--- src/rtl/uart_tx_arbiter.sv ---
// Packet-level round-robin arbiter sharing one uart_tx byte transmitter among NUM_REQ requesters.
// The owner keeps the transmitter until it sends a last-flagged byte or idles for LOCK_TIMEOUT cycles.
module uart_tx_arbiter #(
   parameter int NUM_REQ      = 4,
   parameter int LOCK_TIMEOUT = 1023,
   localparam int IDW         = $clog2(NUM_REQ)
) (
   input  logic                 clk,
   input  logic                 rst,
   input  logic [NUM_REQ-1:0]   req_valid,
   input  logic [NUM_REQ-1:0]   req_last,
   input  logic [8*NUM_REQ-1:0] req_data,
   output logic [NUM_REQ-1:0]   req_ready,
   output logic [7:0]           tx_data,
   output logic                 tx_valid,
   input  logic                 tx_busy,
   output logic                 grant_valid,
   output logic [IDW-1:0]       grant_id,
   output logic                 timeout_pulse
);

   localparam int CW = (LOCK_TIMEOUT > 0) ? $clog2(LOCK_TIMEOUT + 1) : 1;

   typedef enum logic [1:0] {IDLE, LOCKED, ISSUE, WAIT} state_t;

   state_t         r_state, w_stateNext;
   logic [7:0]     r_txData, w_txDataNext, w_ownerData;
   logic           r_txValid, w_txValidNext;
   logic           r_grantValid, w_grantValidNext;
   logic [IDW-1:0] r_grantId, w_grantIdNext, w_rrPick;
   logic           r_timeoutPulse, w_timeoutNext;
   logic           r_lastQ, w_lastNext;
   logic [CW-1:0]  r_idleCnt, w_idleCntNext, w_idleInc;
   logic           w_rrFound, w_ownerValid, w_fire, w_timeoutHit;

   // Search starts just after the previous owner so every requester gets a turn.
   always_comb begin
      int idx;
      w_rrPick  = r_grantId;
      w_rrFound = 1'b0;
      for (int k = 1; k <= NUM_REQ; k++) begin
         idx = (int'(r_grantId) + k) % NUM_REQ;
         if (!w_rrFound && req_valid[IDW'(idx)]) begin
            w_rrFound = 1'b1;
            w_rrPick  = IDW'(idx);
         end
      end
   end

   always_comb begin
      w_ownerData = '0;
      for (int i = 0; i < NUM_REQ; i++) begin
         if (r_grantId == IDW'(i)) w_ownerData = req_data[8*i +: 8];
      end
   end

   always_comb begin
      req_ready = '0;
      if (r_state == LOCKED && !tx_busy) req_ready[r_grantId] = 1'b1;
   end

   assign w_ownerValid = req_valid[r_grantId];
   assign w_fire       = (r_state == LOCKED) && !tx_busy && w_ownerValid;
   assign w_idleInc    = (r_idleCnt == {CW{1'b1}}) ? r_idleCnt : r_idleCnt + 1'b1;
   assign w_timeoutHit = (LOCK_TIMEOUT != 0) && (w_idleInc >= CW'(LOCK_TIMEOUT));

   always_comb begin
      w_stateNext      = r_state;
      w_txDataNext     = r_txData;
      w_txValidNext    = 1'b0;
      w_grantValidNext = r_grantValid;
      w_grantIdNext    = r_grantId;
      w_timeoutNext    = 1'b0;
      w_lastNext       = r_lastQ;
      w_idleCntNext    = r_idleCnt;
      case (r_state)
         IDLE: begin
            w_idleCntNext = '0;
            if (w_rrFound) begin
               w_grantIdNext    = w_rrPick;
               w_grantValidNext = 1'b1;
               w_stateNext      = LOCKED;
            end
         end
         LOCKED: begin
            // A transfer takes precedence over an idle count that would expire this cycle.
            if (w_fire) begin
               w_txDataNext  = w_ownerData;
               w_lastNext    = req_last[r_grantId];
               w_txValidNext = 1'b1;
               w_idleCntNext = '0;
               w_stateNext   = ISSUE;
            end else if (!w_ownerValid) begin
               w_idleCntNext = w_idleInc;
               if (w_timeoutHit) begin
                  w_grantValidNext = 1'b0;
                  w_timeoutNext    = 1'b1;
                  w_stateNext      = IDLE;
               end
            end
         end
         ISSUE: w_stateNext = WAIT;
         WAIT: begin
            if (!tx_busy) begin
               if (r_lastQ) begin
                  w_grantValidNext = 1'b0;
                  w_stateNext      = IDLE;
               end else begin
                  w_stateNext = LOCKED;
               end
            end
         end
         default: w_stateNext = IDLE;
      endcase
   end

   always_ff @(posedge clk or posedge rst) begin
      if (rst) begin
         r_state        <= IDLE;
         r_txData       <= '0;
         r_txValid      <= 1'b0;
         r_grantValid   <= 1'b0;
         r_grantId      <= IDW'(NUM_REQ - 1);
         r_timeoutPulse <= 1'b0;
         r_lastQ        <= 1'b0;
         r_idleCnt      <= '0;
      end else begin
         r_state        <= w_stateNext;
         r_txData       <= w_txDataNext;
         r_txValid      <= w_txValidNext;
         r_grantValid   <= w_grantValidNext;
         r_grantId      <= w_grantIdNext;
         r_timeoutPulse <= w_timeoutNext;
         r_lastQ        <= w_lastNext;
         r_idleCnt      <= w_idleCntNext;
      end
   end

   assign tx_data       = r_txData;
   assign tx_valid      = r_txValid;
   assign grant_valid   = r_grantValid;
   assign grant_id      = r_grantId;
   assign timeout_pulse = r_timeoutPulse;

endmodule

--- config.mk ---
export PLATFORM = asap7
export DESIGN_NAME = uart_tx_arbiter
export DESIGN_NICKNAME = d
export VERILOG_FILES = /design/src/rtl/uart_tx_arbiter.sv
export SDC_FILE = /design/constraint.sdc
export NUM_CORES = 1
export LEC_CHECK = 0
export ABC_AREA = 0
export BUFFER_PORTS_ARGS = -buffer_cell BUFx2_ASAP7_75t_R
export CORE_UTILIZATION = 35
export CORNER = TC
export DETAILED_ROUTE_END_ITERATION = 8
export PLACE_DENSITY = 0.57
export SYNTH_ARGS = -nofsm -noshare
export SYNTH_HDL_FRONTEND = slang
export SYNTH_SLANG_ARGS = --single-unit
--- constraint.sdc ---
# times in ps, capacitances in fF
create_clock -name clk -period 350 [get_ports clk]
set_input_delay 17.5 -clock clk [delete_from_list [all_inputs] [get_ports clk]]
set_output_delay 17.5 -clock clk [all_outputs]
set_load 1 [all_outputs]
==> flow_summary.toml, run 1 <==
[run_status]
outcome = "finished, final reports clean"

[clocking]
cts_buffers = 3
clockBufferDepth = 2
clk_pin_slew_worst_paths_ps = 44
cts.sinks = 26
hold_buffers = 3
h-tree-depth = 1
cts_setup_buffers = 0
cts_resized = 0
clk_latency_ps = 51
cts-root-buf = "BUFx2"
cts_tree = "built"

[layout]
drive_gt1_share_pct = 43.3
fin_nets = 370
fill_cells = 473
synthToLayoutAreaGrowth_pct = 25.2
design_area_sq_um = 37.3
diodes = 0

[timing]
finalHoldViolCount = 0
layout_setup_ws_ps = 46.5
setup_tns_ps = 0
slew_violations = 0
fin_crit_sh_pct = 86.7
relSlewSlack_pct = 76.9
fmax_mhz = 3290
holdWs_ps = 6.00
worst_pin_slew_ps = 74.0
finalSetupViolCount = 0
rsz0062_at_grt = "false"
finalClockSkew_ps = 4.95
finalCriticalPeriod_ps = 304

[power]
p_leak_nw = 26.3
peakVddDrop_mv = 3.18
powerDensity_nw_per_um2 = 14300

[setup_path]
path_delay_family = "simple AND/OR/NAND/NOR gates"
r2r_start = "r_idleCnt[1]"
cp_max_fo = 9
critPathRequiredTime_ps = 404
cp-start-kind = "flip-flop"
arrival_ps = 358
slowest_delay_ps = 82
criticalPathCategory = "flip-flop to flip-flop"
critPathBufInv = 0
crit_top_cell = "OR4x1"
critical_path.startpoint = "r_idleCnt[1]"
reg2reg_depth = 5
critical_path.cell_chain = "OR4x1, OR3x2, AO22x2, OA211x2, OR4x1"
crit_path_end_kind = "flip-flop"
ff2ff_setup_slack_ps = 46
rr_endpoint = "grant_valid"
critPathSlowestCell = "DFFASRHQNx1"

[synthesis]
yosysTopAreaCellShare_pct = 33.1
yosys-top-cells-area = "DFFASRHQNx1 (33%), AO21x1 (11%), AND2x2 (7.6%), OA211x2 (6.3%), INVx1 (4.8%)"
seq_area_frac_synth_pct = 33.1
ys_ff_latch = 26
synthCells = 241
synth_compound_area_share_pct = 32.3
syn_area_sq_um = 29.8
yosys.area_share.adder_pct = 0
synth_warnings = 1
synth_simple_gate_area_share_pct = 24.4
syn_area_per_cell_sq_um = 0.124
synth_xor_area_share_pct = 1.08
synth_ff_type = "DFFASRHQNx1"
synth_comb_area_leader = "compound AO/OA/AOI/OAI gates"
synth_top_cell_by_area = "DFFASRHQNx1"
ys_types = 31
async_flop_share_pct = 100

[grt]
grt_pass1_wl_um = 1040
first_global_vias = 2268
gr-total-overflow = 0
gr-usage-all-layers_pct = 6.43
grt_max_degree = 33

[place]
io_buffers = 59
dpl.hpwl_um = 516
dp_worst_setup_slack_ps = 50.6
placed_cell_area_sq_um = 36.6
gp_congestion = 0.546

[hold_path]
min_to = "r_state[1]"
hold_depth = 4
hp-class = "input port to flip-flop"
hp-start = "tx_busy"

[floorplanning]
die_w_um = 11.2
start_util_pct = 36.4
coreArea_sq_um = 81.8
num_rows = 33
fp.dieH_um = 11.2
ioPinCount = 60
die_area_sq_um = 126

[detailed_routing]
vias_per_cell = 6.27
drc = 0
dr.first_iter.drc_count = 74
vias = 2457
wl_um = 650
drt.antenna.violating_nets = 0
wl_per_cell_um = 1.66
drt_pre_antenna_iters = 3

[flow_run]
cap_violations = 0
## cell type report
type | instances | area (sq um) | share of cell area (%)
Tie cell | 26 | 1.14 | 3.05
Multi-Input combinational cell | 166 | 17.2 | 46.1
Timing Repair Buffer | 71 | 5.35 | 14.3
Tap cell | 66 | 1.92 | 5.16
Sequential cell | 26 | 9.86 | 26.4
Inverter | 33 | 1.44 | 3.87
Clock buffer | 4 | 0.394 | 1.05
## cell usage in the layout, fill, tap and decap left out, types with 7 or more instances in the layout
master	count
NAND2x1	7
BUFx3	7
INVx1	33
OR3x1	14
DFFASRHQNx1	26
OR2x2	12
AO21x1	36
OA211x2	16
OAI21x1	7
TIEHIx1	26
AND2x2	26
BUFx2	66
NOR2x1	7
## synthesized netlist by cell type, drive strengths merged, types with 2 or more instances
library cell,n
BUF,15
AND2,26
NAND2,7
AO221,4
AO21,36
OR3,15
OR4,4
AOI21,3
DFFASRHQN,26
AO211,3
AND3,4
OR2,12
XNOR2,2
OAI21,7
AOI211,2
AND4,2
NOR2,7
OA211,16
INV,33
AO22,7
OA21,3
## layer usage
metal	track usage [%]	vias up	wire, um
M1	-	977	-
M5	4.76	0	67
M6	0	0	0
M7	0	-	0
M3	10.8	115	273
M4	1.29	51	42
M2	15.1	1314	266
## state kept, by name, indices dropped and copies added (netlist names)
signal	cells
grant_id	2
grant_valid	1
r_idleCnt	10
r_lastQ	1
r_state	2
timeout_pulse	1
tx_data	8
tx_valid	1
## worst register-to-register path, delay by kind of cell (launching register included)
kind            cells  stage delay [ps]
flops               1               82
simple gates        3              155
compound gates      2               70
## cell families (layout without fill, tap and decap cells)
kind of cell    after synthesis  in the layout
compound gates               84             84
buf+inv                      48            108
xor+xnor                      2              2
flops                        26             26
simple gates                 80             80
other cells                   1             26
## where the power goes
group	switching, W	internal, W
sequential	0.0000179	0.000111
combinational	0.000174	0.000186
clock	0.0000266	0.0000185
total	0.000218	0.000316
## through the flow
step	std cells	total power (W)	utilization (%)
floorplan	266	0.000431	-
global placement	384	0.000495	44.8
detailed placement	384	0.000493	44.8
CTS	391	0.000538	45.5
global route	392	0.000561	45.6
finish	392	0.000534	45.6
## how the worst max path moves through the flow
| stage | endpoint | depth (start not counted) |
|---|---|---|
| finish | grant_valid | 5 |
| global placement | grant_valid | 5 |
| detailed placement | grant_valid | 5 |
| floorplan | grant_valid | 7 |
| CTS | grant_valid | 5 |
| global route | grant_valid | 5 |
No activity file was read; power rests on OpenSTA's default activity.
==> inputs of run 2 (changes only) <==
- CTS_BUF_LIST: default -> BUFx8_ASAP7_75t_R BUFx16f_ASAP7_75t_R
==> run 2 against run 1 <==
Utilization grew 0.20 points; combinational power hardly changed; register-to-register slack about the same; non-clock buffer count shrank 2; sequential power hardly changed; worst hold slack worse by 4.2 ps; largest power group unchanged.
==> flow_summary.toml, run 2 (same netlist as run 1, synthesis figures left out) <==
[power]
total_power_w = 0.000556
p_leak_nw = 26.7
powerDensity_nw_per_um2 = 14800
peakVddDrop_mv = 3.69

[floorplanning]
coreArea_sq_um = 81.8
num_rows = 33
ioPinCount = 60
die_w_um = 11.2
fp.dieH_um = 11.2
start_util_pct = 36.4
die_area_sq_um = 126

[flow_run]
cap_violations = 0

[grt]
gr-usage-all-layers_pct = 6.40
first_global_vias = 2260
gr-total-overflow = 0
grt_max_degree = 33
grt_pass1_wl_um = 1040

[clocking]
cts.sinks = 26
cts-root-buf = "BUFx8"
h-tree-depth = 1
cts_buffers = 3
clockBufferDepth = 2
clk_latency_ps = 47
cts_setup_buffers = 0
cts_tree = "built"
clk_pin_slew_worst_paths_ps = 19

[setup_path]
arrival_ps = 346
critPathSlowestCell = "DFFASRHQNx1"
slowest_delay_ps = 75
critPathBufInv = 0
cp-start-kind = "flip-flop"
cp_max_fo = 9
criticalPathCategory = "flip-flop to flip-flop"
critical_path.cell_chain = "OR4x1, OR3x2, AO22x2, OA211x2, OR4x1"
r2r_start = "r_idleCnt[1]"
path_delay_family = "simple AND/OR/NAND/NOR gates"
crit_path_end_kind = "flip-flop"
critPathRequiredTime_ps = 393
crit_top_cell = "OR4x1"
critical_path.startpoint = "r_idleCnt[1]"

[timing]
finalCriticalPeriod_ps = 302
fmax_mhz = 3310
rsz0062_at_grt = "false"
slew_violations = 0
finalSetupViolCount = 0
holdWs_ps = 1.78
relSlewSlack_pct = 76.5
worst_pin_slew_ps = 75.2
fin_crit_sh_pct = 86.3
setup_tns_ps = 0
finalHoldViolCount = 0
finalClockSkew_ps = 2.96

[layout]
top_register = "r_idleCnt"
final_common_cell = "BUFx2"
layout_common_cells = "BUFx2 (61), AO21x1 (36), INVx1 (33)"
diodes = 0
drive_gt1_share_pct = 42.9
fin_nets = 368
fill_cells = 468
synthToLayoutAreaGrowth_pct = 25.8
largest_reg_flops = 10
fin_cells = 390

[hold_path]
hp-start = "tx_busy"
hp-class = "input port to flip-flop"

[detailed_routing]
dr.first_iter.drc_count = 83
vias = 2471
vias_per_cell = 6.34
wl_um = 648
drt_pre_antenna_iters = 3
drt.antenna.violating_nets = 0
drc = 0
wl_per_cell_um = 1.66

[run_status]
outcome = "finished, final reports clean"

[place]
io_buffers = 59
gp_congestion = 0.546
place_inst = 384
dpl.hpwl_um = 516
==> run 2: repair_timing <==
item | 4_1_cts | 5_1_grt
hold endpoints to repair | 6 | 0
hold buffers | 2 | 0
gates resized for setup | 0 | 0
==> run 2: path summary, 6_finish.rpt <==
kind                               endpoint  slack (ps)  cells past startpoint
max in group asynchronous       grant_id[0]         245                      5
worst min-delay path             r_state[1]           2                      3
min in group asynchronous        tx_data[5]          11                      4
worst min register to register      r_lastQ          64                      1
worst max register to register  grant_valid          48                      5
worst max-delay path            grant_valid          48                      5
==> run 2: worst min-delay path, delay by kind of cell <==
kind	cells	cell delay [ps]
compound gates	1	11
buf+inv	1	18
simple gates	1	15
==> run 2: power breakdown <==
group	total (W)	internal [W]	switching (W)
Clock	0.0000661	0.0000389	0.0000273
Combinational	0.000360	0.000186	0.000174
Sequential	0.000130	0.000112	0.0000181
==> run 2: per-layer routing <==
metal  GRT usage (%)  wire [um]  vias to the layer above
M6                 0          0                        0
M7                 0          0                        -
M1                 -          -                      973
M4              1.29         41                       50
M5              4.56         66                        0
M2              15.1        263                     1329
M3              10.8        275                      119
==> run 2: layout make-up <==
cell class / instances / area (sq um) / area share (%)
Timing Repair Buffer: 69 / 5.21 / 13.9
Clock buffer: 4 / 0.700 / 1.87
Tie cell: 26 / 1.14 / 3.03
Tap cell: 66 / 1.92 / 5.13
Sequential cell: 26 / 9.86 / 26.3
Multi-Input combinational cell: 166 / 17.2 / 45.9
Inverter: 33 / 1.44 / 3.85
==> run 2: through the flow <==
stage	util [%]	worst slack, ps	instance area, sq um
2_1_floorplan	-	65.2	30.9
3_3_place_gp	44.8	54.1	36.6
3_5_place_dp	44.8	50.6	36.6
4_1_cts	45.8	48.4	37.5
5_1_grt	45.8	39.8	37.5
6_report	45.8	47.9	37.5
==> inputs of run 3 (changes only) <==
- BUFFER_PORTS_ARGS: -buffer_cell BUFx2_ASAP7_75t_R -> default
- DONT_BUFFER_PORTS: default -> 1
- PLACE_DENSITY: 0.57 -> 0.5
==> run 3 against run 2 <==
Via count down 9.8%; count of clock-buffer cells in the layout is 1 lower; critical path depth stayed put; sequential share of layout area increased by 3.4 points; worst hold slack improved by 4.4 ps; maximum frequency up 0.17%; non-clock buffer count fell by 58; sequential cell count unchanged; die area unchanged; cell count down 15%; register-to-register slack about the same; total power fell by 7.2%; critical endpoint unchanged; largest cell class unchanged.
==> flow_summary.toml, run 3 (same netlist as run 1, synthesis figures left out) <==
[run_status]
outcome = "finished, final reports clean"

[detailed_routing]
drt_pre_antenna_iters = 4
drt.antenna.violating_nets = 0
drc = 0
vias = 2230
wl_per_cell_um = 1.89
dr.first_iter.drc_count = 42
vias_per_cell = 6.72
wl_um = 629

[timing]
finalClockSkew_ps = 2.72
finalHoldViolCount = 0
worst_pin_slew_ps = 172
fin_crit_sh_pct = 86.2
finalCriticalPeriod_ps = 302
finalSetupViolCount = 0
holdWs_ps = 6.13
rsz0062_at_grt = "false"
fmax_mhz = 3320
setup_tns_ps = 0
relSlewSlack_pct = 46.4
slew_violations = 0

[setup_path]
crit_top_cell = "OR4x1"
cp_max_fo = 9
ff2ff_setup_slack_ps = 48
cp-start-kind = "flip-flop"
criticalPathCategory = "flip-flop to flip-flop"
critPathBufInv = 0
reg2reg_depth = 5
crit_path_end_kind = "flip-flop"
slowest_delay_ps = 74
critPathRequiredTime_ps = 392
arrival_ps = 344
path_delay_family = "simple AND/OR/NAND/NOR gates"
rr_endpoint = "grant_valid"
r2r_start = "r_idleCnt[1]"
critPathSlowestCell = "DFFASRHQNx1"
critical_path.cell_chain = "OR4x1, OR3x2, AO22x2, OA211x2, OR4x1"

[power]
peakVddDrop_mv = 3.40
p_leak_nw = 22.2
powerDensity_nw_per_um2 = 15600
total_power_w = 0.000516

[layout]
diodes = 0
final_common_cell = "AO21x1"
fin_cells = 332
top_register = "r_idleCnt"
fin_nets = 310
drive_gt1_share_pct = 30.5
layout_common_cells = "AO21x1 (36), INVx1 (33), AND2x2 (26), DFFASRHQNx1 (26), TIEHIx1 (26)"
largest_reg_flops = 10
synthToLayoutAreaGrowth_pct = 11.3
final_util_pct = 40.5

[floorplanning]
start_util_pct = 36.4
num_rows = 33
ioPinCount = 60
die_area_sq_um = 126
fp.dieH_um = 11.2
coreArea_sq_um = 81.8
die_w_um = 11.2

[clocking]
cts-root-buf = "BUFx8"
clk_latency_ps = 47
clockBufferDepth = 2
cts_buffers = 3
cts.sinks = 26
cts_tree = "built"
clk_pin_slew_worst_paths_ps = 19
cts_setup_buffers = 0
h-tree-depth = 1

[place]
gp_congestion = 0.545
io_buffers = 0
dpl.hpwl_um = 489
place_inst = 325

[hold_path]
hp-class = "input port to flip-flop"
min_to = "r_lastQ"
hold_depth = 4
hp-start = "req_last[3]"

[grt]
gr-usage-all-layers_pct = 6.23
grt_max_degree = 33
first_global_vias = 2102
gr-total-overflow = 0
grt_pass1_wl_um = 1000

[flow_run]
cap_violations = 0
run 3: area by class of cell:
type | instances | area, sq um
fillers | 457 | 48.6
multi-input cells | 166 | 17.2
flip-flops and latches | 26 | 9.86
well taps | 66 | 1.92
inverters | 33 | 1.44
tie cells | 26 | 1.14
repair buffers | 11 | 0.977
clock buffers | 3 | 0.525
clock inverters | 1 | 0.0729
run 3: through the flow:
stage / setup slack, ps / area (sq um)
final: 48.4 / 33.2
after global routing: 39.5 / 33.2
after CTS: 49.3 / 33.2
after detailed placement: 51.0 / 32.3
after global placement: 53.0 / 32.3
after floorplan: 65.2 / 30.9
run 3: where the power goes:
| part | leakage, nW | internal [W] | switching (W) |
|---|---|---|---|
| Sequential | 4.19 | 0.000112 | 0.0000159 |
| Combinational | 17.2 | 0.000164 | 0.000164 |
| Clock | 0.793 | 0.0000306 | 0.0000291 |
| Total | 22.2 | 0.000306 | 0.000209 |
run 3: metal layers:
metal	vias up	track usage, %	share of wire [%]	wire length, um
M4	51	1.42	6.8	43
M5	0	4.09	9.1	57
M7	-	0	0	0
M1	857	-	-	-
M3	109	10.9	44	278
M2	1213	14.4	40	249
M6	0	0	0	0
run 3: worst min-delay path, cell delays in order:
cell,delay (ps)
INVx1,4
OA211x2,23
OR3x1,16
OAI21x1,7
run 3: timing repair:
action / in CTS / in global routing
hold endpoints to repair: 17 / 0
resized for setup: 0 / 0
hold buffers: 3 / 0
run 3: worst max-delay path by stage:
stage | start | to | slack, ps | depth (start not counted)
3_3_place_gp | r_idleCnt[1] | grant_valid | 53 | 5
2_1_floorplan | r_idleCnt[0] | grant_valid | 65 | 7
3_5_place_dp | r_idleCnt[1] | grant_valid | 51 | 5
5_1_grt | r_idleCnt[1] | grant_valid | 40 | 5
6_report | r_idleCnt[1] | grant_valid | 48 | 5
4_1_cts | r_idleCnt[1] | grant_valid | 49 | 5
